This design was run with a modified .lib file in place of the original IHP SG13G2 PDK's. Gate delays, capacitances and power were changed (see the excerpt below), so these are not the results of the original IHP SG13G2. The PDK's .lef, .gds and wire RC files are unchanged.

### config.mk
export PLATFORM = ihp-sg13g2
export DESIGN_NAME = fifo_wr_arbiter
export DESIGN_NICKNAME = d
export VERILOG_FILES = /design/src/rtl/fifo_arb_pkg.sv /design/src/rtl/fifo_wr_arbiter_rr_pick.sv /design/src/rtl/fifo_wr_arbiter.sv
export SDC_FILE = /design/constraint.sdc
export NUM_CORES = 1
export LEC_CHECK = 0
export ABC_AREA = 1
export BUFFER_PORTS_ARGS = -buffer_cell sg13g2_buf_4
export CORE_MARGIN = 18
export CORE_UTILIZATION = 40
export CTS_CLUSTER_DIAMETER = 120
export DETAILED_ROUTE_END_ITERATION = 6
export LIB_FILES = /design/modified/sg13g2_stdcell_typ_1p20V_25C.lib
export PLACE_DENSITY = 0.7
export SYNTH_ARGS = -nofsm -noshare
export SYNTH_HDL_FRONTEND = slang
export SYNTH_SLANG_ARGS = --single-unit
### constraint.sdc
create_clock -name wclk -period 0.8 [get_ports wclk]
set_input_delay 0.04 -clock wclk [delete_from_list [all_inputs] [get_ports wclk]]
set_output_delay 0.04 -clock wclk [all_outputs]
set_load 0.05 [all_outputs]
### src/rtl/fifo_arb_pkg.sv
`default_nettype none
// ============================================================================
// Module      : fifo_arb_pkg
// Description : Shared definitions for the FIFO write-port arbiter: the
//               two-state FSM encoding and a constant-foldable clog2 helper
//               used to size index and counter fields.
// Revision    : 1.0 - initial release
// ============================================================================
package fifo_arb_pkg;

    localparam logic [0:0] ST_IDLE  = 1'b0;
    localparam logic [0:0] ST_GRANT = 1'b1;

    // Minimum of 1 bit so single-valued fields still get a legal width.
    function automatic int clog2(input int value);
        int r;
        r = 1;
        while ((1 << r) < value) begin
            r = r + 1;
        end
        return r;
    endfunction

endpackage
`default_nettype wire

### src/rtl/fifo_wr_arbiter_rr_pick.sv
`default_nettype none
// ============================================================================
// Module      : rr_pick
// Description : Combinational round-robin picker. Returns the first set
//               request at or after ptr, wrapping modulo N_REQ.
//               The request vector is doubled: the low copy is masked below
//               ptr, the high copy is unmasked, so the lowest set bit of the
//               doubled vector is the wrapped round-robin winner.
// Ports       : req [N_REQ]  - request vector
//               ptr          - round-robin start index
//               idx          - winning index (0 when nothing requests)
//               any          - at least one request set
// Revision    : 1.0 - initial release
// ============================================================================
module rr_pick
    import fifo_arb_pkg::*;
#(
    parameter int N_REQ = 4
) (
    input  logic [N_REQ-1:0]        req,
    input  logic [clog2(N_REQ)-1:0] ptr,
    output logic [clog2(N_REQ)-1:0] idx,
    output logic                    any
);

    localparam int c_idx_w = clog2(N_REQ);

    logic [2*N_REQ-1:0] w_dbl;

    always_comb begin
        w_dbl = '0;
        for (int i = 0; i < N_REQ; i++) begin
            w_dbl[i]         = req[i] & (i >= int'(ptr));
            w_dbl[i + N_REQ] = req[i];
        end
    end

    // Scan from the top down so the lowest set bit wins.
    always_comb begin
        idx = '0;
        for (int i = 2*N_REQ-1; i >= 0; i--) begin
            if (w_dbl[i]) begin
                idx = (i >= N_REQ) ? c_idx_w'(i - N_REQ) : c_idx_w'(i);
            end
        end
    end

    assign any = |req;

endmodule
`default_nettype wire

### src/rtl/fifo_wr_arbiter.sv
`default_nettype none
// ============================================================================
// Module      : fifo_wr_arbiter
// Description : Round-robin arbiter sharing the async_fifo write port among
//               N_REQ valid/ready/last requesters. A grant lasts until the
//               holder's last beat or MAX_BURST beats; every beat is gated
//               by FULL. One IDLE cycle separates consecutive grants.
// Ports       : wclk, w_rst (async, active-low)
//               req_valid/req_last/req_data/req_ready - requester side
//               FULL/w_inc/WR_DATA                    - FIFO write side
//               gnt_id, busy                          - grant status
// Options     : FIFO_ARB_PRIO_EN - requester 0 gets strict priority; the
//               remaining requesters rotate among themselves.
// Revision    : 1.0 - initial release
// ============================================================================
module fifo_wr_arbiter
    import fifo_arb_pkg::*;
#(
    parameter int DATA_WIDTH = 8,
    parameter int N_REQ      = 4,
    parameter int MAX_BURST  = 8
) (
    input  logic                        wclk,
    input  logic                        w_rst,
    input  logic [N_REQ-1:0]            req_valid,
    input  logic [N_REQ-1:0]            req_last,
    input  logic [N_REQ*DATA_WIDTH-1:0] req_data,
    output logic [N_REQ-1:0]            req_ready,
    input  logic                        FULL,
    output logic                        w_inc,
    output logic [DATA_WIDTH-1:0]       WR_DATA,
    output logic [clog2(N_REQ)-1:0]     gnt_id,
    output logic                        busy
);

    localparam int c_gnt_w = clog2(N_REQ);
    localparam int c_cnt_w = clog2(MAX_BURST + 1);
    localparam logic [c_cnt_w-1:0] c_max_burst = c_cnt_w'(MAX_BURST);
    localparam logic [c_gnt_w-1:0] c_last_id   = c_gnt_w'(N_REQ - 1);

    logic [0:0]            r_state;
    logic [c_gnt_w-1:0]    r_gnt_id;
    logic [c_gnt_w-1:0]    r_rr_ptr;
    logic [c_cnt_w-1:0]    r_beat_cnt;

    logic                  w_in_grant;
    logic                  w_beat;
    logic                  w_end;
    logic [c_cnt_w-1:0]    w_cnt_inc;
    logic [c_gnt_w-1:0]    w_next_ptr;
    logic [c_gnt_w-1:0]    w_next_gnt;
    logic [c_gnt_w-1:0]    w_rr_idx;
    logic                  w_rr_any;
    logic [N_REQ-1:0]      w_pick_req;
    logic                  w_ptr_upd;
    logic [DATA_WIDTH-1:0] w_gnt_data;

    // ---------------------------------------------------------------- picker
`ifdef FIFO_ARB_PRIO_EN
    // Requester 0 bypasses the rotation; the rest rotate among themselves.
    assign w_pick_req = {req_valid[N_REQ-1:1], 1'b0};
    assign w_next_gnt = req_valid[0] ? '0 : w_rr_idx;
    assign w_ptr_upd  = (r_gnt_id != '0);
`else
    assign w_pick_req = req_valid;
    assign w_next_gnt = w_rr_idx;
    assign w_ptr_upd  = 1'b1;
`endif

    rr_pick #(
        .N_REQ (N_REQ)
    ) u_rr_pick (
        .req   (w_pick_req),
        .ptr   (r_rr_ptr),
        .idx   (w_rr_idx),
        .any   (w_rr_any)
    );

    // ------------------------------------------------------- handshake/data
    assign w_in_grant = (r_state == ST_GRANT);
    assign w_gnt_data = req_data[int'(r_gnt_id)*DATA_WIDTH +: DATA_WIDTH];
    assign w_beat     = w_in_grant & req_valid[r_gnt_id] & ~FULL;
    assign w_cnt_inc  = r_beat_cnt + c_cnt_w'(1);
    assign w_end      = w_beat & (req_last[r_gnt_id] | (w_cnt_inc == c_max_burst));
    assign w_next_ptr = (r_gnt_id == c_last_id) ? '0 : r_gnt_id + c_gnt_w'(1);

    always_comb begin
        req_ready = '0;
        if (w_in_grant && !FULL) begin
            req_ready[r_gnt_id] = 1'b1;
        end
    end

    assign w_inc   = w_beat;
    assign WR_DATA = w_in_grant ? w_gnt_data : '0;
    assign gnt_id  = r_gnt_id;
    assign busy    = w_in_grant;

    // ------------------------------------------------------------------ FSM
    always_ff @(posedge wclk or negedge w_rst) begin
        if (!w_rst) begin
            r_state    <= ST_IDLE;
            r_gnt_id   <= '0;
            r_rr_ptr   <= '0;
            r_beat_cnt <= '0;
        end else begin
            case (r_state)
                ST_IDLE: begin
                    if (|req_valid) begin
                        r_state    <= ST_GRANT;
                        r_gnt_id   <= w_next_gnt;
                        r_beat_cnt <= '0;
                    end
                end
                ST_GRANT: begin
                    // FULL suppresses w_beat, so the count and grant hold.
                    if (w_beat) begin
                        r_beat_cnt <= w_cnt_inc;
                        if (w_end) begin
                            r_state <= ST_IDLE;
                            if (w_ptr_upd) begin
                                r_rr_ptr <= w_next_ptr;
                            end
                        end
                    end
                end
                default: r_state <= ST_IDLE;
            endcase
        end
    end

    // The picker's any flag is redundant with |req_valid in the FSM.
    logic w_unused;
    assign w_unused = w_rr_any;

endmodule
`default_nettype wire

### ihp-sg13g2_excerpts/config.mk
# Some lines of ihp-sg13g2/config.mk
# The design's config.mk overrides what is set with ?=.
export DONT_USE_CELLS += \
sg13g2_lgcp_1 \
sg13g2_sighold \
sg13g2_slgcp_1 \
sg13g2_dfrbp_2
export IO_PLACER_V ?= Metal2
export IO_PLACER_H ?= Metal3
export CORE_MARGIN ?= 17.5
export PLACE_DENSITY ?= 0.65
export MIN_ROUTING_LAYER    ?= Metal2
export MAX_ROUTING_LAYER    ?= Metal5
### ihp-sg13g2_excerpts/tech.lef
# Some lines of ihp-sg13g2/lef/sg13g2_tech.lef
LAYER Metal2
  TYPE ROUTING ;
  DIRECTION VERTICAL ;
  PITCH 0.48 ;
  WIDTH 0.20 ;
END Metal2
LAYER Metal3
  TYPE ROUTING ;
  DIRECTION HORIZONTAL ;
  PITCH 0.42 ;
  WIDTH 0.20 ;
END Metal3
LAYER Metal4
  TYPE ROUTING ;
  DIRECTION VERTICAL ;
  PITCH 0.48 ;
  WIDTH 0.20 ;
END Metal4
LAYER Metal5
  TYPE ROUTING ;
  DIRECTION HORIZONTAL ;
  PITCH 0.42 ;
  WIDTH 0.20 ;
END Metal5
# Some lines of ihp-sg13g2/lef/sg13g2_stdcell.lef
SITE CoreSite
  CLASS CORE ;
  SIZE 0.48 BY 3.78 ;
END CoreSite
### ihp-sg13g2_excerpts/setRC.tcl
# Some lines of ihp-sg13g2/setRC.tcl
# kohm/um and pF/um, for estimates until the routed wires are extracted.
set_layer_rc -layer Metal2 -resistance 2.53519E-03 -capacitance 1.69121E-04
set_layer_rc -layer Metal3 -resistance 1.54329E-03 -capacitance 1.82832E-04
set_layer_rc -layer Metal4 -resistance 6.31424E-04 -capacitance 1.66454E-04
set_layer_rc -layer Metal5 -resistance 6.84051E-04 -capacitance 8.57431E-05
set_wire_rc -signal -resistance 2.07259E-03 -capacitance 1.73072E-04
set_wire_rc -clock -resistance 2.48603E-03 -capacitance 1.44812E-04
### ihp-sg13g2_excerpts/modified/cells.lib
/* modified .lib (not the original values) */
/* An excerpt, not the whole library; the values are the modified ones that the flow read. Cells:
   for some kinds of gate, the type with the most instances after synthesis of the first run. Some
   cells of the worst setup path after synthesis of the first run are included. Some of that path's
   arcs have their delay table, with only the index points near the path's slews and loads. Further
   tables are examples, with their first few index points only. Everything else is left out. */
/* /design/modified/sg13g2_stdcell_typ_1p20V_25C.lib (modified) */
library (sg13g2_stdcell_typ_1p20V_25C) {
  delay_model : table_lookup;
  capacitive_load_unit (1,pf);
  leakage_power_unit : "1pW";
  time_unit : "1ns";
  voltage_unit : "1V";
  nom_voltage : 1.2;
  power_lut_template (POWER_7x7ds1) {
    variable_1 : input_transition_time;
    variable_2 : total_output_net_capacitance;
  }
  lu_table_template (TIMING_DELAY_7x7ds1) {
    variable_1 : input_net_transition;
    variable_2 : total_output_net_capacitance;
  }
  power_lut_template (passive_POWER_7x1ds1) {
    variable_1 : input_transition_time;
  }
  cell (sg13g2_buf_16) {
    area : 45.36;
    cell_leakage_power : 1967.25;
    pin (X) {
      direction : "output";
      function : "A";
      timing () {
        related_pin : "A";
        timing_sense : positive_unate;
        timing_type : combinational;
        cell_rise (TIMING_DELAY_7x7ds1) {
          index_1 ("0.174, 0.3294");
          index_2 ("0.001, 0.3744, 0.624");
          values ( \
            "0.0896998, 0.148358, 0.181626", \
            "0.116684, 0.178578, 0.211578" \
          );
        }
      }
    }
    pin (A) {
      direction : "input";
      capacitance : 0.0163679;
      rise_capacitance : 0.0166424;
      fall_capacitance : 0.0160934;
    }
  }
  cell (sg13g2_dfrbpq_1) {
    area : 48.9888;
    cell_leakage_power : 576.883;
    pin (Q) {
      direction : "output";
      function : "IQ";
      timing () {
        related_pin : "CLK";
        timing_sense : non_unate;
        timing_type : rising_edge;
        cell_rise (TIMING_DELAY_7x7ds1) {
          index_1 ("0.0186, 0.0966");
          index_2 ("0.0648, 0.108, 0.18");
          values ( \
            "0.316537, 0.428907, 0.616133", \
            "0.352167, 0.464611, 0.651957" \
          );
        }
      }
    }
    pin (CLK) {
      direction : "input";
      capacitance : 0.00293586;
      rise_capacitance : 0.00314751;
      fall_capacitance : 0.00268893;
      internal_power () {
        rise_power (passive_POWER_7x1ds1) {
          index_1 ("0.0186, 0.0966");
          values ( \
            "0.00673855, 0.0065029" \
          );
        }
      }
    }
    pin (D) {
      direction : "input";
      capacitance : 0.0015048;
      rise_capacitance : 0.0014941;
      fall_capacitance : 0.0015155;
    }
    pin (RESET_B) {
      direction : "input";
      capacitance : 0.00539186;
      rise_capacitance : 0.00540239;
      fall_capacitance : 0.00538308;
    }
    ff (IQ,IQN) {
      clear : "RESET_B'";
      clocked_on : "CLK";
      next_state : "D";
    }
  }
  cell (sg13g2_inv_1) {
    area : 5.4432;
    cell_leakage_power : 47.2524;
    pin (Y) {
      direction : "output";
      function : "!(A)";
    }
    pin (A) {
      direction : "input";
      capacitance : 0.00309685;
      rise_capacitance : 0.00315274;
      fall_capacitance : 0.00304097;
    }
  }
  cell (sg13g2_inv_2) {
    area : 7.2576;
    pin (Y) {
      direction : "output";
      function : "!(A)";
      timing () {
        related_pin : "A";
        timing_sense : negative_unate;
        timing_type : combinational;
        cell_fall (TIMING_DELAY_7x7ds1) {
          index_1 ("0.0186, 0.0966, 0.174");
          index_2 ("0.001, 0.0468, 0.078");
          values ( \
            "0.0140153, 0.0580502, 0.0859864", \
            "0.0277167, 0.0949717, 0.125582", \
            "0.0347994, 0.122464, 0.158446" \
          );
        }
      }
    }
    pin (A) {
      direction : "input";
      capacitance : 0.00612887;
      rise_capacitance : 0.00623851;
      fall_capacitance : 0.00601922;
    }
  }
  cell (sg13g2_nand2_1) {
    area : 7.2576;
    cell_leakage_power : 82.0581;
    pin (Y) {
      direction : "output";
      function : "!(A*B)";
      timing () {
        related_pin : "A";
        timing_sense : negative_unate;
        timing_type : combinational;
        cell_fall (TIMING_DELAY_7x7ds1) {
          index_1 ("0.0186, 0.0966");
          index_2 ("0.001, 0.0234, 0.039");
          values ( \
            "0.0153761, 0.0633124, 0.0958203", \
            "0.0269949, 0.0844555, 0.11739" \
          );
        }
      }
      internal_power () {
        related_pin : "B";
        rise_power (POWER_7x7ds1) {
          index_1 ("0.0186, 0.0966");
          index_2 ("0.001, 0.0234, 0.039");
          values ( \
            "0.00203324, 0.00218702, 0.0021613", \
            "0.00187423, 0.00204513, 0.00205055" \
          );
        }
      }
    }
    pin (A) {
      direction : "input";
      capacitance : 0.00337654;
      rise_capacitance : 0.00342534;
      fall_capacitance : 0.00332774;
    }
    pin (B) {
      direction : "input";
      capacitance : 0.0034844;
      rise_capacitance : 0.00362236;
      fall_capacitance : 0.00334643;
    }
  }
  cell (sg13g2_nor2_1) {
    area : 7.2576;
    cell_leakage_power : 112.776;
    pin (Y) {
      direction : "output";
      function : "!(A+B)";
      timing () {
        related_pin : "A";
        timing_sense : negative_unate;
        timing_type : combinational;
        cell_rise (TIMING_DELAY_7x7ds1) {
          index_1 ("0.0186, 0.0966");
          index_2 ("0.001, 0.0234");
          values ( \
            "0.0398505, 0.164271", \
            "0.0623301, 0.193838" \
          );
        }
      }
    }
    pin (A) {
      direction : "input";
      capacitance : 0.00422655;
      rise_capacitance : 0.00418693;
      fall_capacitance : 0.00426616;
    }
    pin (B) {
      direction : "input";
      capacitance : 0.00405749;
      rise_capacitance : 0.00415995;
      fall_capacitance : 0.00395502;
    }
  }
  cell (sg13g2_o21ai_1) {
    area : 9.072;
    cell_leakage_power : 106.378;
    pin (Y) {
      direction : "output";
      function : "!((A1+A2)*B1)";
      timing () {
        related_pin : "A1";
        timing_sense : negative_unate;
        timing_type : combinational;
        cell_rise (TIMING_DELAY_7x7ds1) {
          index_1 ("0.0186, 0.0966");
          index_2 ("0.001, 0.0234");
          values ( \
            "0.035426, 0.118522", \
            "0.0505346, 0.135697" \
          );
        }
      }
      internal_power () {
        related_pin : "B1";
        rise_power (POWER_7x7ds1) {
          index_1 ("0.0186, 0.0966, 0.174");
          index_2 ("0.001, 0.0234, 0.039");
          values ( \
            "0.00105295, 0.00137225, 0.00136751", \
            "0.00095759, 0.0012255, 0.00124973", \
            "0.00104978, 0.00113556, 0.00122034" \
          );
        }
      }
    }
    pin (A1) {
      direction : "input";
      capacitance : 0.00354013;
      rise_capacitance : 0.00363739;
      fall_capacitance : 0.00344287;
    }
    pin (A2) {
      direction : "input";
      capacitance : 0.00350763;
      rise_capacitance : 0.00370392;
      fall_capacitance : 0.00331134;
    }
    pin (B1) {
      direction : "input";
      capacitance : 0.00337011;
      rise_capacitance : 0.0034646;
      fall_capacitance : 0.00327562;
    }
  }
}
The following results are with the modified .lib, not the original.
# Word level (Yosys, flattened, before mapping)
# Cells that the tools add are included.
[totals] output_inout_bits=16 wordCells=55 register_bits=9 inputBits=43
[op_classes] muxes=23 order_cmp=5 n_eq_ne=4 n_reduce_logical=7 shift=1 bitwise_logic=9 n_addsub=2
[op_table] cell="32-bit by 6-bit indexed part select with 8-bit output" count=1
[op_table] cell="2-bit two-way mux" count=8
[op_table] cell="4-bit two-way mux" count=3
[op_table] cell="8-bit two-way mux" count=1
[op_table] cell="4-bit case mux with 2 select lines" count=1
[op_table] cell="1-bit AND" count=6
[op_table] cell="1-bit two-way mux" count=6
[op_table] cell="4-bit by 1-bit adder with 4-bit output (second input constant)" count=1
[op_table] cell="1-bit binary-select mux with 2-bit select" count=2
[op_table] cell="4-bit equality test (second input constant)" count=1
[op_table] cell="1-bit by 2-bit greater-or-equal comparator with 1-bit output (first input constant)" count=2
[op_table] cell="2-bit AND reduction" count=2
[op_table] cell="4-bit OR reduction" count=1
[op_table] cell="2-bit by 3-bit less-than comparator with 1-bit output (second input constant)" count=1
[op_table] cell="3-bit AND reduction" count=1
[op_table] cell="2-bit by 1-bit adder with 2-bit output (second input constant)" count=1
[op_table] cell="1-bit demux with 2-bit select" count=1
[op_table] cell="2-bit equality test (second input constant)" count=1
[op_table] cell="2-bit by 1-bit greater-or-equal comparator with 1-bit output (second input constant)" count=1
[op_table] cell="2-bit greater-or-equal comparator (first input constant)" count=1
[op_table] cell="1-bit logical AND" count=2
[op_table] cell="2-bit by 1-bit != test with 1-bit output (second input constant)" count=1
[op_table] cell="2-bit != test (second input constant)" count=1
[op_table] cell="1-bit inverter" count=2
[op_table] cell="other kinds (3)" count=3

# Logic depth before layout (Yosys ltp)
# Gate-level depths: netlist of the first run.
[depth] ltp_word=8 depth_mapped=9

# By module
# From an unflattened synthesis of the first run, not the netlist that was laid out.
[hier_totals] cells_unflattened=178 hier_area_um2=1830.7
[by_module_without_submodules] module="fifo_wr_arbiter" area_each_um2=1631.1 instances=1 cells_each=155 seq_area_each_um2=440.9
[by_module_without_submodules] module="rr_pick" area_each_um2=199.6 instances=1 cells_each=23 seq_area_each_um2=0.0

# Worst setup path after synthesis of the first run
# OpenSTA, ideal clock, no wires.
[synth_path] kind="reg2reg" startpoint="reg r_gnt_id[0], in the netlist gnt_id[0]" endpoint="reg r_state, in the netlist busy" period_less_slack_ns=0.842 arrival_time_ns=0.734 required_ns=0.693 path_slack_ns=-0.042 setup_ns=0.107 path_buffers=1 path_stages_with_launch=9 cell_sequence="dfrbpq_1 -> buf_16 -> nand3b_1 -> nand2_1 -> o21ai_1 -> inv_2 -> nand2_2 -> nand2_1 -> nand2_1"
[synth_via] elab_chain_cells=8 elab_cells_between_ends=11 classes_between="mux: 7; bitwise: 4"
[synth_rtl] element="start: declaration" line="fifo_wr_arbiter.sv:42" text="logic [c_gnt_w-1:0] r_gnt_id;"
[synth_rtl] element="start signal: assignment" line="fifo_wr_arbiter.sv:111" text="r_gnt_id <= w_next_gnt;"
[synth_rtl] element="1-bit binary-select mux with 2-bit select (*)" line="fifo_wr_arbiter.sv:82" text="assign w_beat = w_in_grant & req_valid[r_gnt_id] & ~FULL;"
[synth_rtl] element="1-bit two-way mux (not written as such) (*)" line="fifo_wr_arbiter.sv:82"
[synth_rtl] element="1-bit AND (*) (2 in series)" line="fifo_wr_arbiter.sv:82"
[synth_rtl] element="via w_inc" line="fifo_wr_arbiter.sv:30" text="output logic w_inc,"
[synth_rtl] element="1-bit AND" line="fifo_wr_arbiter.sv:84" text="assign w_end = w_beat & (req_last[r_gnt_id] | (w_cnt_inc == c_max_burst));"
[synth_rtl] element="1-bit two-way mux" line="fifo_wr_arbiter.sv:119" text="if (w_end) begin"
[synth_rtl] element="1-bit two-way mux (*)" line="fifo_wr_arbiter.sv:117" text="if (w_beat) begin"
[synth_rtl] element="1-bit case mux with 2 select lines (*)" line="fifo_wr_arbiter.sv:107" text="case (r_state)"
[synth_rtl] element="end signal: assignment" line="fifo_wr_arbiter.sv:110" text="r_state <= ST_GRANT;"
[synth_rtl] element="end signal: assignment" line="fifo_wr_arbiter.sv:120" text="r_state <= ST_IDLE;"
[synth_rtl] element="end signal: assignment" line="fifo_wr_arbiter.sv:127" text="default: r_state <= ST_IDLE;"
[synth_rtl] element="end: declaration" line="fifo_wr_arbiter.sv:41" text="logic [0:0] r_state;"
# Mark *: on every way through the listed nets, which the timed path passes. The rest lies on a longest branch. The select of a mux whose other input is x is not followed.
# A chain may end at the register's enable or synchronous reset.

# Worst setup path after layout of the first run
[layout_path] startpoint="reg r_gnt_id[1], in the netlist gnt_id[1]" endpoint="reg r_state, in the netlist busy"
[layout_via] elab_chain_cells=8 elab_cells_between_ends=11 classes_between="mux: 7; bitwise: 4"
[layout_rtl] element="1-bit binary-select mux with 2-bit select" line="fifo_wr_arbiter.sv:82"
[layout_rtl] element="1-bit two-way mux (not written as such)" line="fifo_wr_arbiter.sv:82"
[layout_rtl] element="1-bit AND (2 in series)" line="fifo_wr_arbiter.sv:82"
[layout_rtl] element="1-bit AND" line="fifo_wr_arbiter.sv:84"
[layout_rtl] element="1-bit two-way mux" line="fifo_wr_arbiter.sv:119"
[layout_rtl] element="1-bit two-way mux (*)" line="fifo_wr_arbiter.sv:117"
[layout_rtl] element="1-bit case mux with 2 select lines (*)" line="fifo_wr_arbiter.sv:107"
# Mark *: on every way between the ends. The rest lies on a longest branch, timed or not. The select of a mux whose other input is x is not followed.

# Cells and area after synthesis of the first run, for the excerpt's cell types
[synth_cell_usage] cell_type="nand2_1" count=46 total_area_um2=333.8
[synth_cell_usage] cell_type="inv_1" count=42 total_area_um2=228.6
[synth_cell_usage] cell_type="o21ai_1" count=35 total_area_um2=317.5
[synth_cell_usage] cell_type="dfrbpq_1" count=9 total_area_um2=440.9
[synth_cell_usage] cell_type="inv_2" count=3 total_area_um2=21.8
[synth_cell_usage] cell_type="buf_16" count=2 total_area_um2=90.7
[synth_cell_usage] cell_type="nor2_1" count=1 total_area_um2=7.3
[synth_cell_usage] cell_type="other types (8)" count=28 total_area_um2=290.3
[synth_cell_usage] cell_type="total" count=166 total_area_um2=1730.9

# Slew, load and delay along the worst setup path after synthesis of the first run
# OpenSTA, ideal clock, no wires.
[synth_path_start] kind="reg2reg" launch_clk_at_ns=0.0000
[synth_path_arcs] cell_type="dfrbpq_1" arc="CLK to Q" edges="rise to rise" input_transition_ns=0.0000 output_load_pF=0.0666 arc_delay_ns=0.3128
[synth_path_arcs] cell_type="buf_16" arc="A to X" edges="rise to rise" input_transition_ns=0.2598 output_load_pF=0.0451 arc_delay_ns=0.1117
[synth_path_arcs] cell_type="nand3b_1" arc="A_N to Y" edges="rise to rise" input_transition_ns=0.0275 output_load_pF=0.0036 arc_delay_ns=0.0338
[synth_path_arcs] cell_type="nand2_1" arc="B to Y" edges="rise to fall" input_transition_ns=0.0170 output_load_pF=0.0034 arc_delay_ns=0.0228
[synth_path_arcs] cell_type="o21ai_1" arc="A1 to Y" edges="fall to rise" input_transition_ns=0.0162 output_load_pF=0.0129 arc_delay_ns=0.0790
[synth_path_arcs] cell_type="inv_2" arc="A to Y" edges="rise to fall" input_transition_ns=0.0854 output_load_pF=0.0697 arc_delay_ns=0.1119
[synth_path_arcs] cell_type="nand2_2" arc="A to Y" edges="fall to rise" input_transition_ns=0.0952 output_load_pF=0.0103 arc_delay_ns=0.0290
[synth_path_arcs] cell_type="nand2_1" arc="A to Y" edges="rise to fall" input_transition_ns=0.0231 output_load_pF=0.0033 arc_delay_ns=0.0211
[synth_path_arcs] cell_type="nand2_1" arc="A to Y" edges="fall to rise" input_transition_ns=0.0186 output_load_pF=0.0015 arc_delay_ns=0.0123
[synth_capture] arrival_time_ns=0.7345 required_ns=0.6927 path_slack_ns=-0.0418

The following results are with the modified .lib, not the original.
==> out/qor.yml, run 1 <==
numPortBuffers: 58
die_w_um: 101.8
power.share.clock_pct: 4.5
rsz0062_at_grt: "yes"
grt_first_pass_wirelength_um: 7956
grt_overflow_total: 0
crit_type: "flip-flop to flip-flop"
combPwrFrac_pct: 75.9
routed_wirelength_um: 5154
vias: 1277
cp.arrival_ns: 0.77
r2r_slack_ns: 0.04
yosysWarnings: 1
max-cap-violations: 0
drv_fanout: 0
drt-initial-drc-count: 79
slew_headroom_pct: 93.79
crit_start: "gnt_id[1]"
yosysTopAreaCellShare_pct: 25.47
die_y_um: 101.8
wire_per_inst_um: 20.13
crit_path_end: "busy"
core-area_mm2: 0.004195
critical_path_required_ns: 0.81
fin_nets: 300
use_metal4_pct: 0
ios: 59
placed_cells_incl_taps: 229
r2r-end: "busy"
power_switching_mw: 1.971
grt_max_degree: 9
cellPowerDensity_mw_per_mm2: 1256
syn_inst: 166
dp_hpwl_um: 4142
gp_congestion: 0.6107
dr.pass1.iters: 4
vias_per_cell: 4.988
clk_latency_ns: 0.11
dpl_cell_area_mm2: 0.002537
die_area_mm2: 0.01036
clock_path_buffers: 2
final_cells: 256
fin_tns_setup_ns: 0
switching_share_pct: 55.74
htree_num_levels: 1
seqPwrFrac_pct: 19.6
drcViolationCount: 0
min_period_ns: 0.7621
outcome: "complete, no violations"
fp-row-count: 17
cts_sinks: 9
power_leakage_nw: 130.6
internal_power_mw: 1.565
syn-cell-area_mm2: 0.001731
setup_violations: 0
ys_seq_elements: 9
final_util_pct: 67.08
peakVddDrop_v: 0.01151
fin_area_mm2: 0.002814
synth_area_leaders: "dfrbpq_1 (25%), nand2_1 (19%), o21ai_1 (18%), inv_1 (13%), nand3_1 (6.8%)"
use_metal3_pct: 11.44
syn-mean-instance-area_um2: 10.43
finalCritPeriodShare_pct: 95.26
grtUsageTotal_pct: 6.738
drive_above_1_share_pct: 32.42
clock-skew-final_ns: 0.001914
area_delta_synth_final_pct: 62.58
grt_pass1_vias: 1284
cp-start-kind: "flip-flop"
start_util_pct: 41.26
cp_max_fo: 6
max_slew.worst_pin.slew_ns: 0.1558
r2r_start: "gnt_id[1]"
syn_nets: 209
reg2reg_depth: 9
yosysUniqueCellTypes: 15
hold_viol: 0
report.final.slew_viol_count: 0
fmax_ghz: 1.312
metal2_usage_pct: 16.11
drtAntennaViolNets: 0
hp-class: "primary input to asynchronous set/reset pin"
yosysSeqAreaShare_pct: 25.47
tap_cells: 0
grt_antenna_before_repair: 0
cp-end-kind: "flip-flop"
synth_top_area_cell: "dfrbpq_1"
antenna_cells: 0
finalPower_mw: 3.536
cts_tree: "done"
busiest_layer: "Metal2"
cts_buffers: 3
cts-root-buf: "buf_2"
clk_pin_slew_ns: 0.04
state kept, by name (all words and copies together), names as in the netlist:
register / cells
busy: 1
gnt_id: 2
r_beat_cnt: 4
r_rr_ptr: 2
worst max-delay path, cell delays in order, from the launching register on:
cell and delay (ns):
dfrbpq_2 0.24, buf_2 0.09, nand3b_1 0.05, nand2_1 0.02, o21ai_1 0.06, inv_2 0.04, buf_1 0.07, nand2_2 0.04
nand2_1 0.02, nand2_1 0.02
layout make-up:
| type | instances | area, µm² |
|---|---|---|
| sequential | 9 | 444.5 |
| inverter | 48 | 303.0 |
| multi-input combinational | 106 | 907.2 |
| clock inverter | 1 | 5.443 |
| fill | 221 | 1381 |
| clock buffer | 3 | 27.22 |
| timing repair buffer | 89 | 1127 |
kinds of logic after synthesis:
kind of cell / synth area share [%]
simple gates: 33.23
compound gates: 18.34
flops: 25.47
buf+inv: 22.96
stage by stage:
step           setup WS [ns]  hold WS, ns
4_1_cts            0.0009752      0.07718
3_3_place_gp          0.1138       0.1957
5_1_grt             -0.01872      0.06982
2_1_floorplan        0.04040       0.1312
3_5_place_dp         0.08553       0.1956
6_report             0.03793      0.07841
worst min-delay path by stage:
stage	from	slack [ns]	cells past startpoint	to
6_report	w_rst	0.08	1	gnt_id[0]
5_1_grt	w_rst	0.07	1	gnt_id[0]
3_3_place_gp	w_rst	0.20	1	gnt_id[0]
3_5_place_dp	w_rst	0.20	1	gnt_id[0]
4_1_cts	w_rst	0.08	1	gnt_id[0]
2_1_floorplan	w_rst	0.13	0	busy
power by group through the flow:
stage	clock (mW)	combinational, mW	sequential (mW)
finish	0.158	2.68	0.695
global route	0.180	2.94	0.713
CTS	0.160	2.40	0.686
detailed placement	0	2.32	0.709
global placement	0	2.29	0.702
floorplan	0	1.63	0.738
cell usage in the layout (no fill, tap or decap):
master    count
buf_1        24
buf_2         8
buf_4        56
buf_8         4
dfrbpq_1      7
dfrbpq_2      2
inv_1        42
inv_2         3
inv_4         2
inv_8         2
nand2_1      42
nand2_2       6
nand2b_1      5
nand3_1      13
nand3b_1      3
nand4_1       1
nor2_1        1
o21ai_1      35
synthesized netlist by cell type:
| library cell | number |
|---|---|
| buf_16 | 2 |
| buf_2 | 1 |
| dfrbpq_1 | 9 |
| inv_1 | 42 |
| inv_2 | 3 |
| inv_4 | 1 |
| inv_8 | 2 |
| nand2_1 | 46 |
| nand2_2 | 2 |
| nand2b_1 | 5 |
| nand3_1 | 13 |
| nand3b_1 | 3 |
| nand4_1 | 1 |
| nor2_1 | 1 |
| o21ai_1 | 35 |
per-layer routing:
layer | share of wire (%) | vias up | routed length (µm)
Metal5 | 0 | - | 0
Metal1 | - | 694 | -
Metal3 | 46 | 20 | 2392
Metal4 | 1.8 | 0 | 92
Metal2 | 52 | 563 | 2669
timing repair:
item	CTS	global route
gates resized for setup	3	12
endpoints found under the setup margin	8	9
hold buffers	0	0
setup buffers	4	19
pin swaps	0	3
No activity file was read; power rests on OpenSTA's default activity.
==> run 2, diff against run 1 <==
--- a/config.mk
+++ b/config.mk
@@ -6,13 +6,12 @@
 export NUM_CORES = 1
 export LEC_CHECK = 0
 export ABC_AREA = 1
-export BUFFER_PORTS_ARGS = -buffer_cell sg13g2_buf_4
 export CORE_MARGIN = 18
 export CORE_UTILIZATION = 40
 export CTS_CLUSTER_DIAMETER = 120
 export DETAILED_ROUTE_END_ITERATION = 6
+export DONT_BUFFER_PORTS = 1
 export LIB_FILES = /design/modified/sg13g2_stdcell_typ_1p20V_25C.lib
-export PLACE_DENSITY = 0.7
 export SYNTH_ARGS = -nofsm -noshare
 export SYNTH_HDL_FRONTEND = slang
 export SYNTH_SLANG_ARGS = --single-unit
The following results are with the modified .lib, not the original.
==> out/qor.yml, run 2 (same netlist as run 1, synthesis figures left out) <==
outcome: "complete, no violations"
min_period_ns: 0.7707  # +0.008606 ns
grt_antenna_before_repair: 0  # unchanged
wire_per_inst_um: 23.04  # +14%
gp_congestion: 0.6167  # +0.98%
grtUsageTotal_pct: 6.141  # -0.60 points
multi_input_area_um2: 918.1  # +1.2%
max_slew.worst_pin.slew_ns: 0.1967  # +0.04084 ns
critical_path_required_ns: 0.76  # -0.05 ns
drcViolationCount: 0  # unchanged
cp_max_fo: 7  # +1
fmax_ghz: 1.298  # -1.1%
drv_fanout: 0  # unchanged
crit_type: "flip-flop to primary output"
vias_per_cell: 5.422  # +8.7%
cts-root-buf: "buf_2"
fillCellCount: 252  # +14%
die_w_um: 101.8  # unchanged
cts_tree: "done"
place_worst_setup_slack_ns: 0.1153  # +0.02979 ns
dr.pass1.iters: 4  # unchanged
final_cell_mix: "inv_1 (40), nand2_1 (39), o21ai_1 (35)"
cp-end-kind: "primary output"
max-cap-violations: 0  # unchanged
largest_reg_flops: 4  # unchanged
setup_violations: 0  # unchanged
numPortBuffers: 0  # -100%
routed_wirelength_um: 4861  # -5.7%
cellPowerDensity_mw_per_mm2: 1588  # +26%
drtAntennaViolNets: 0  # unchanged
finalCritPeriodShare_pct: 96.33  # +1.1 points
clk_latency_ns: 0.12  # about the same
rsz0062_at_grt: "yes"
cts_sinks: 9  # unchanged
ios: 59  # unchanged
clk_pin_slew_ns: 0.05  # about the same
dp_hpwl_um: 3881  # -6.3%
clock_path_buffers: 2  # unchanged
hold_viol: 0  # unchanged
clock-skew-final_ns: 0.003625  # +0.001712 ns
drt-initial-drc-count: 72  # -8.9%
drive_above_1_share_pct: 20.38  # -12 points
fin_nets: 255  # -15%
final_common_cell: "inv_1"
seqCellArea_um2: 444.5  # unchanged
cts_buffers: 3  # unchanged
whs_ns: 0.01176  # -0.06665 ns
report.final.slew_viol_count: 0  # unchanged
peakVddDrop_v: 0.02010  # +75%
start_util_pct: 41.26  # unchanged
htree_num_levels: 1  # unchanged
top_register: "r_beat_cnt"
grt_pass1_vias: 1016  # -21%
fin_tns_setup_ns: 0  # unchanged
core-area_mm2: 0.004195  # unchanged
die_area_mm2: 0.01036  # unchanged
grt_overflow_total: 0  # unchanged
area_delta_synth_final_pct: 33.96
power_leakage_nw: 154.4  # +18%
cp.arrival_ns: 0.73  # -0.04 ns
setup_ws_ns: 0.02932  # -0.008606 ns
hp-class: "primary input to asynchronous set/reset pin"
antenna_cells: 0  # unchanged
fp-row-count: 17  # unchanged
die_y_um: 101.8  # unchanged
grt_max_degree: 10  # +1
cp-start-kind: "flip-flop"
grt_first_pass_wirelength_um: 6969  # -12%
vias: 1144  # -10%
slew_headroom_pct: 92.16  # -1.6 points
tap_cells: 0  # unchanged
[run 2: cell count changes in the layout (fill, tap and decap cells not counted), sizes merged]
cell         change
buf             -46
dlygate4sd3      +1
[run 2: what timing repair did]
item | 4_1_cts | 5_1_grt
endpoints found under the hold margin | 0 | 5
pin swaps | 0 | 7
setup buffers | 4 | 18
gates resized for setup | 3 | 20
endpoints found under the setup margin | 7 | 9
hold buffers | 0 | 1
[run 2: report_power, final]
| part | switching, mW | internal (mW) |
|---|---|---|
| clock network | 0.103 | 0.0612 |
| registers | 0.170 | 0.538 |
| logic | 1.74 | 1.07 |
[run 2: final cells by class]
cell class / instances / share of cell area [%]
multi-input cells: 106 / 39.59
repair buffers: 44 / 26.60
flip-flops and latches: 9 / 19.17
inverters: 48 / 13.22
clock buffers: 3 / 1.174
clock inverters: 1 / 0.2347
[run 2: layer usage]
layer / vias to the layer above / track usage [%] / share of wire (%) / routed length, µm
Metal5: - / 0 / 0 / 0
Metal4: 0 / 0 / 3.5 / 168
Metal3: 33 / 9.592 / 44 / 2148
Metal2: 510 / 15.83 / 52 / 2544
Metal1: 601 / - / - / -
[run 2: path summary, 6_finish.rpt]
path,slack [ns],start,to,depth (start not counted)
max,0.03,gnt_id[0],w_inc,7
min,0.01,w_rst,r_beat_cnt[2],0
max reg2reg,0.05,gnt_id[0],r_beat_cnt[0],8
min reg2reg,0.26,r_rr_ptr[0],r_rr_ptr[0],2
max in group asynchronous,0.39,w_rst,r_rr_ptr[0],1
min in group wclk,0.03,req_valid[1],gnt_id[1],3
[run 2: worst max-delay path: stages, from the launching register on]
cell and delay [ns]:
dfrbpq_2 0.25, inv_8 0.04, buf_1 0.05, nand3_1 0.02, nand2_1 0.03, o21ai_1 0.08
inv_2 0.07, buf_8 0.07
[run 2: stage by stage]
step / power, mW / instances / area, µm² / util [%]
global route: 3.934 / 211 / 2319 / 55.28
finish: 3.682 / 211 / 2319 / 55.28
detailed placement: 3.154 / 184 / 1989 / 47.40
CTS: 3.363 / 192 / 2059 / 49.09
floorplan: 2.363 / 166 / 1735 / -
global placement: 3.098 / 184 / 1989 / 47.40
==> run 3, diff against run 2 <==
--- a/config.mk
+++ b/config.mk
@@ -12,6 +12,7 @@
 export DETAILED_ROUTE_END_ITERATION = 6
 export DONT_BUFFER_PORTS = 1
 export LIB_FILES = /design/modified/sg13g2_stdcell_typ_1p20V_25C.lib
+export SETUP_SLACK_MARGIN = 0.5
 export SYNTH_ARGS = -nofsm -noshare
 export SYNTH_HDL_FRONTEND = slang
 export SYNTH_SLANG_ARGS = --single-unit
The following results are with the modified .lib, not the original.
==> out/qor.yml, run 3 (same netlist as run 1, synthesis figures left out) <==
cp_top_family: "buffers and inverters"
routed_wirelength_um: 4888  # +0.56%
report.final.slew_viol_count: 0  # unchanged
place_worst_setup_slack_ns: 0.1114  # -0.003962 ns
fmax_ghz: 1.320  # +1.8%
die_w_um: 101.8  # unchanged
hold_viol: 0  # unchanged
critPathSlowestCell: "dfrbpq_2"
dp_hpwl_um: 3636  # -6.3%
peakVddDrop_v: 0.01361  # -32%
gp_congestion: 0.5887  # -4.5%
multi_input_area_um2: 945.3  # +3.0%
cellPowerDensity_mw_per_mm2: 1579  # -0.55%
drv_fanout: 0  # unchanged
drt-initial-drc-count: 108  # +50%
seqPwrFrac_pct: 18.4  # -0.8 points
grt_first_pass_wirelength_um: 7178  # +3.0%
start_util_pct: 41.26  # unchanged
path_cells: "buf_8 -> inv_8 -> nand2_2 -> inv_4 -> buf_8 -> nand2_1 -> o21ai_1 -> o21ai_1 -> inv_4"
switching_share_pct: 57.13  # +2.4 points
grt_max_degree: 10  # unchanged
cp.arrival_ns: 0.72  # about the same
clock_path_buffers: 2  # unchanged
grtUsageTotal_pct: 6.320  # +0.18 points
cp_max_fo: 5  # -2
combPwrFrac_pct: 77.1  # +0.8 points
slowest_delay_ns: 0.22  # -0.03 ns
finalPower_mw: 3.690  # +0.23%
min_period_ns: 0.7574  # -0.01325 ns
critical_path_required_ns: 0.76  # about the same
drive_above_1_share_pct: 29.90  # +9.5 points
largest_reg_flops: 4  # unchanged
die_y_um: 101.8  # unchanged
cp-start-kind: "flip-flop"
cts_hold_buf: 0  # unchanged
internal_power_mw: 1.582  # -5.1%
hp-class: "primary input to asynchronous set/reset pin"
crit_buf_inv: 5  # +1
ios: 59  # unchanged
clk_latency_ns: 0.12  # about the same
max-cap-violations: 0  # unchanged
clk_pin_slew_ns: 0.05  # about the same
drcViolationCount: 0  # unchanged
vias_per_cell: 5.520  # +1.8%
numPortBuffers: 0  # unchanged
tap_cells: 0  # unchanged
cp-end-kind: "primary output"
final_common_cell: "o21ai_1"
metal4_length_um: 262  # +56%
grt_overflow_total: 0  # unchanged
rsz0062_at_grt: "yes"
slew_headroom_pct: 93.70  # +1.5 points
fillCellCount: 242  # -4.0%
setup_ws_ns: 0.04258  # +0.01325 ns
die_area_mm2: 0.01036  # unchanged
wire_per_inst_um: 23.96  # +4.0%
fin_nets: 248  # -2.7%
htree_num_levels: 1  # unchanged
final_cell_mix: "o21ai_1 (35), nand2_1 (34), inv_1 (31)"
clock-skew-final_ns: 0.001100  # -0.002526 ns
setup_violations: 0  # unchanged
wl_metal2_um: 2583  # +1.5%
dr.pass1.iters: 4  # unchanged
grt_antenna_before_repair: 0  # unchanged
antenna_cells: 0  # unchanged
drtAntennaViolNets: 0  # unchanged
vias: 1126  # -1.6%
power_switching_mw: 2.108  # +4.6%
max_slew.worst_pin.slew_ns: 0.1581  # -0.03859 ns
cts_tree: "done"
cts_buffers: 3  # unchanged
top_register: "r_beat_cnt"
cts_sinks: 9  # unchanged
grt_pass1_vias: 1073  # +5.6%
cts-root-buf: "buf_2"
wl_metal3_um: 2042  # -4.9%
fp-row-count: 17  # unchanged
power.share.clock_pct: 4.5  # about the same
seqCellArea_um2: 446.3  # +0.41%
outcome: "complete, no violations"
core-area_mm2: 0.004195  # unchanged
crit_type: "flip-flop to primary output"
power_leakage_nw: 154.6  # +0.15%
area_delta_synth_final_pct: 35.01
finalCritPeriodShare_pct: 94.68  # -1.7 points
whs_ns: 0.009770  # -0.001988 ns
==> run 3: cell count changes in the layout (fill, tap and decap cells not counted), sizes merged <==
cell | previous run | this run
dlygate4sd3 | 1 | 0
buf | 46 | 40
==> run 3: power by group through the flow <==
stage	Clock, mW	Combinational, mW	Sequential, mW
after detailed placement	0	1.96	0.713
after global routing	0.183	3.05	0.698
final	0.165	2.85	0.679
after CTS	0.171	2.52	0.687
after floorplan	0	1.71	0.741
after global placement	0	1.93	0.701
==> run 3: layout make-up <==
class / instances / area share, %
clock inverters: 1 / 0.2329
multi-input cells: 106 / 40.45
clock buffers: 3 / 1.165
inverters: 48 / 15.84
flip-flops and latches: 9 / 19.10
repair buffers: 37 / 23.21
==> run 3: stage by stage <==
step / util [%] / TNS, ns / instances / instance area (µm²)
after floorplan: - / 0 / 166 / 1778
after global placement: 42.00 / 0 / 174 / 1762
after detailed placement: 42.00 / 0 / 174 / 1762
after CTS: 51.30 / 0 / 196 / 2152
after global routing: 55.71 / -0.002442 / 204 / 2337
final: 55.71 / 0 / 204 / 2337
==> run 3: worst paths after layout <==
| kind | startpoint | end | slack [ns] | cells after the start |
|---|---|---|---|---|
| setup / recovery | gnt_id[0] | WR_DATA[3] | 0.04 | 9 |
| hold / removal | w_rst | busy | 0.01 | 0 |
| setup reg to reg | gnt_id[1] | r_beat_cnt[2] | 0.05 | 7 |
| hold reg to reg | r_rr_ptr[0] | r_rr_ptr[0] | 0.25 | 2 |
| max in group asynchronous | w_rst | r_beat_cnt[3] | 0.77 | 0 |
| min in group wclk | req_valid[1] | gnt_id[1] | 0.03 | 3 |
==> run 3: per-layer routing <==
layer | global-route usage [%] | up-vias | part of all wire, %
Metal5 | 0 | - | 0
Metal4 | 0.1409 | 0 | 5.4
Metal3 | 9.353 | 46 | 42
Metal2 | 16.86 | 489 | 53
Metal1 | - | 591 | -
==> run 3: what timing repair did <==
item	4_1_cts	5_1_grt
setup buffers	18	8
pin swaps	6	7
setup endpoints to repair	25	25
gates resized for setup	43	16
==> run 3: worst register-to-register path, stage by stage, from the launching register on <==
cell      delay [ns]
dfrbpq_2        0.23
buf_8           0.07
nand3b_1        0.03
nand2_1         0.03
o21ai_1         0.10
buf_1           0.08
nand2_2         0.05
o21ai_1         0.05
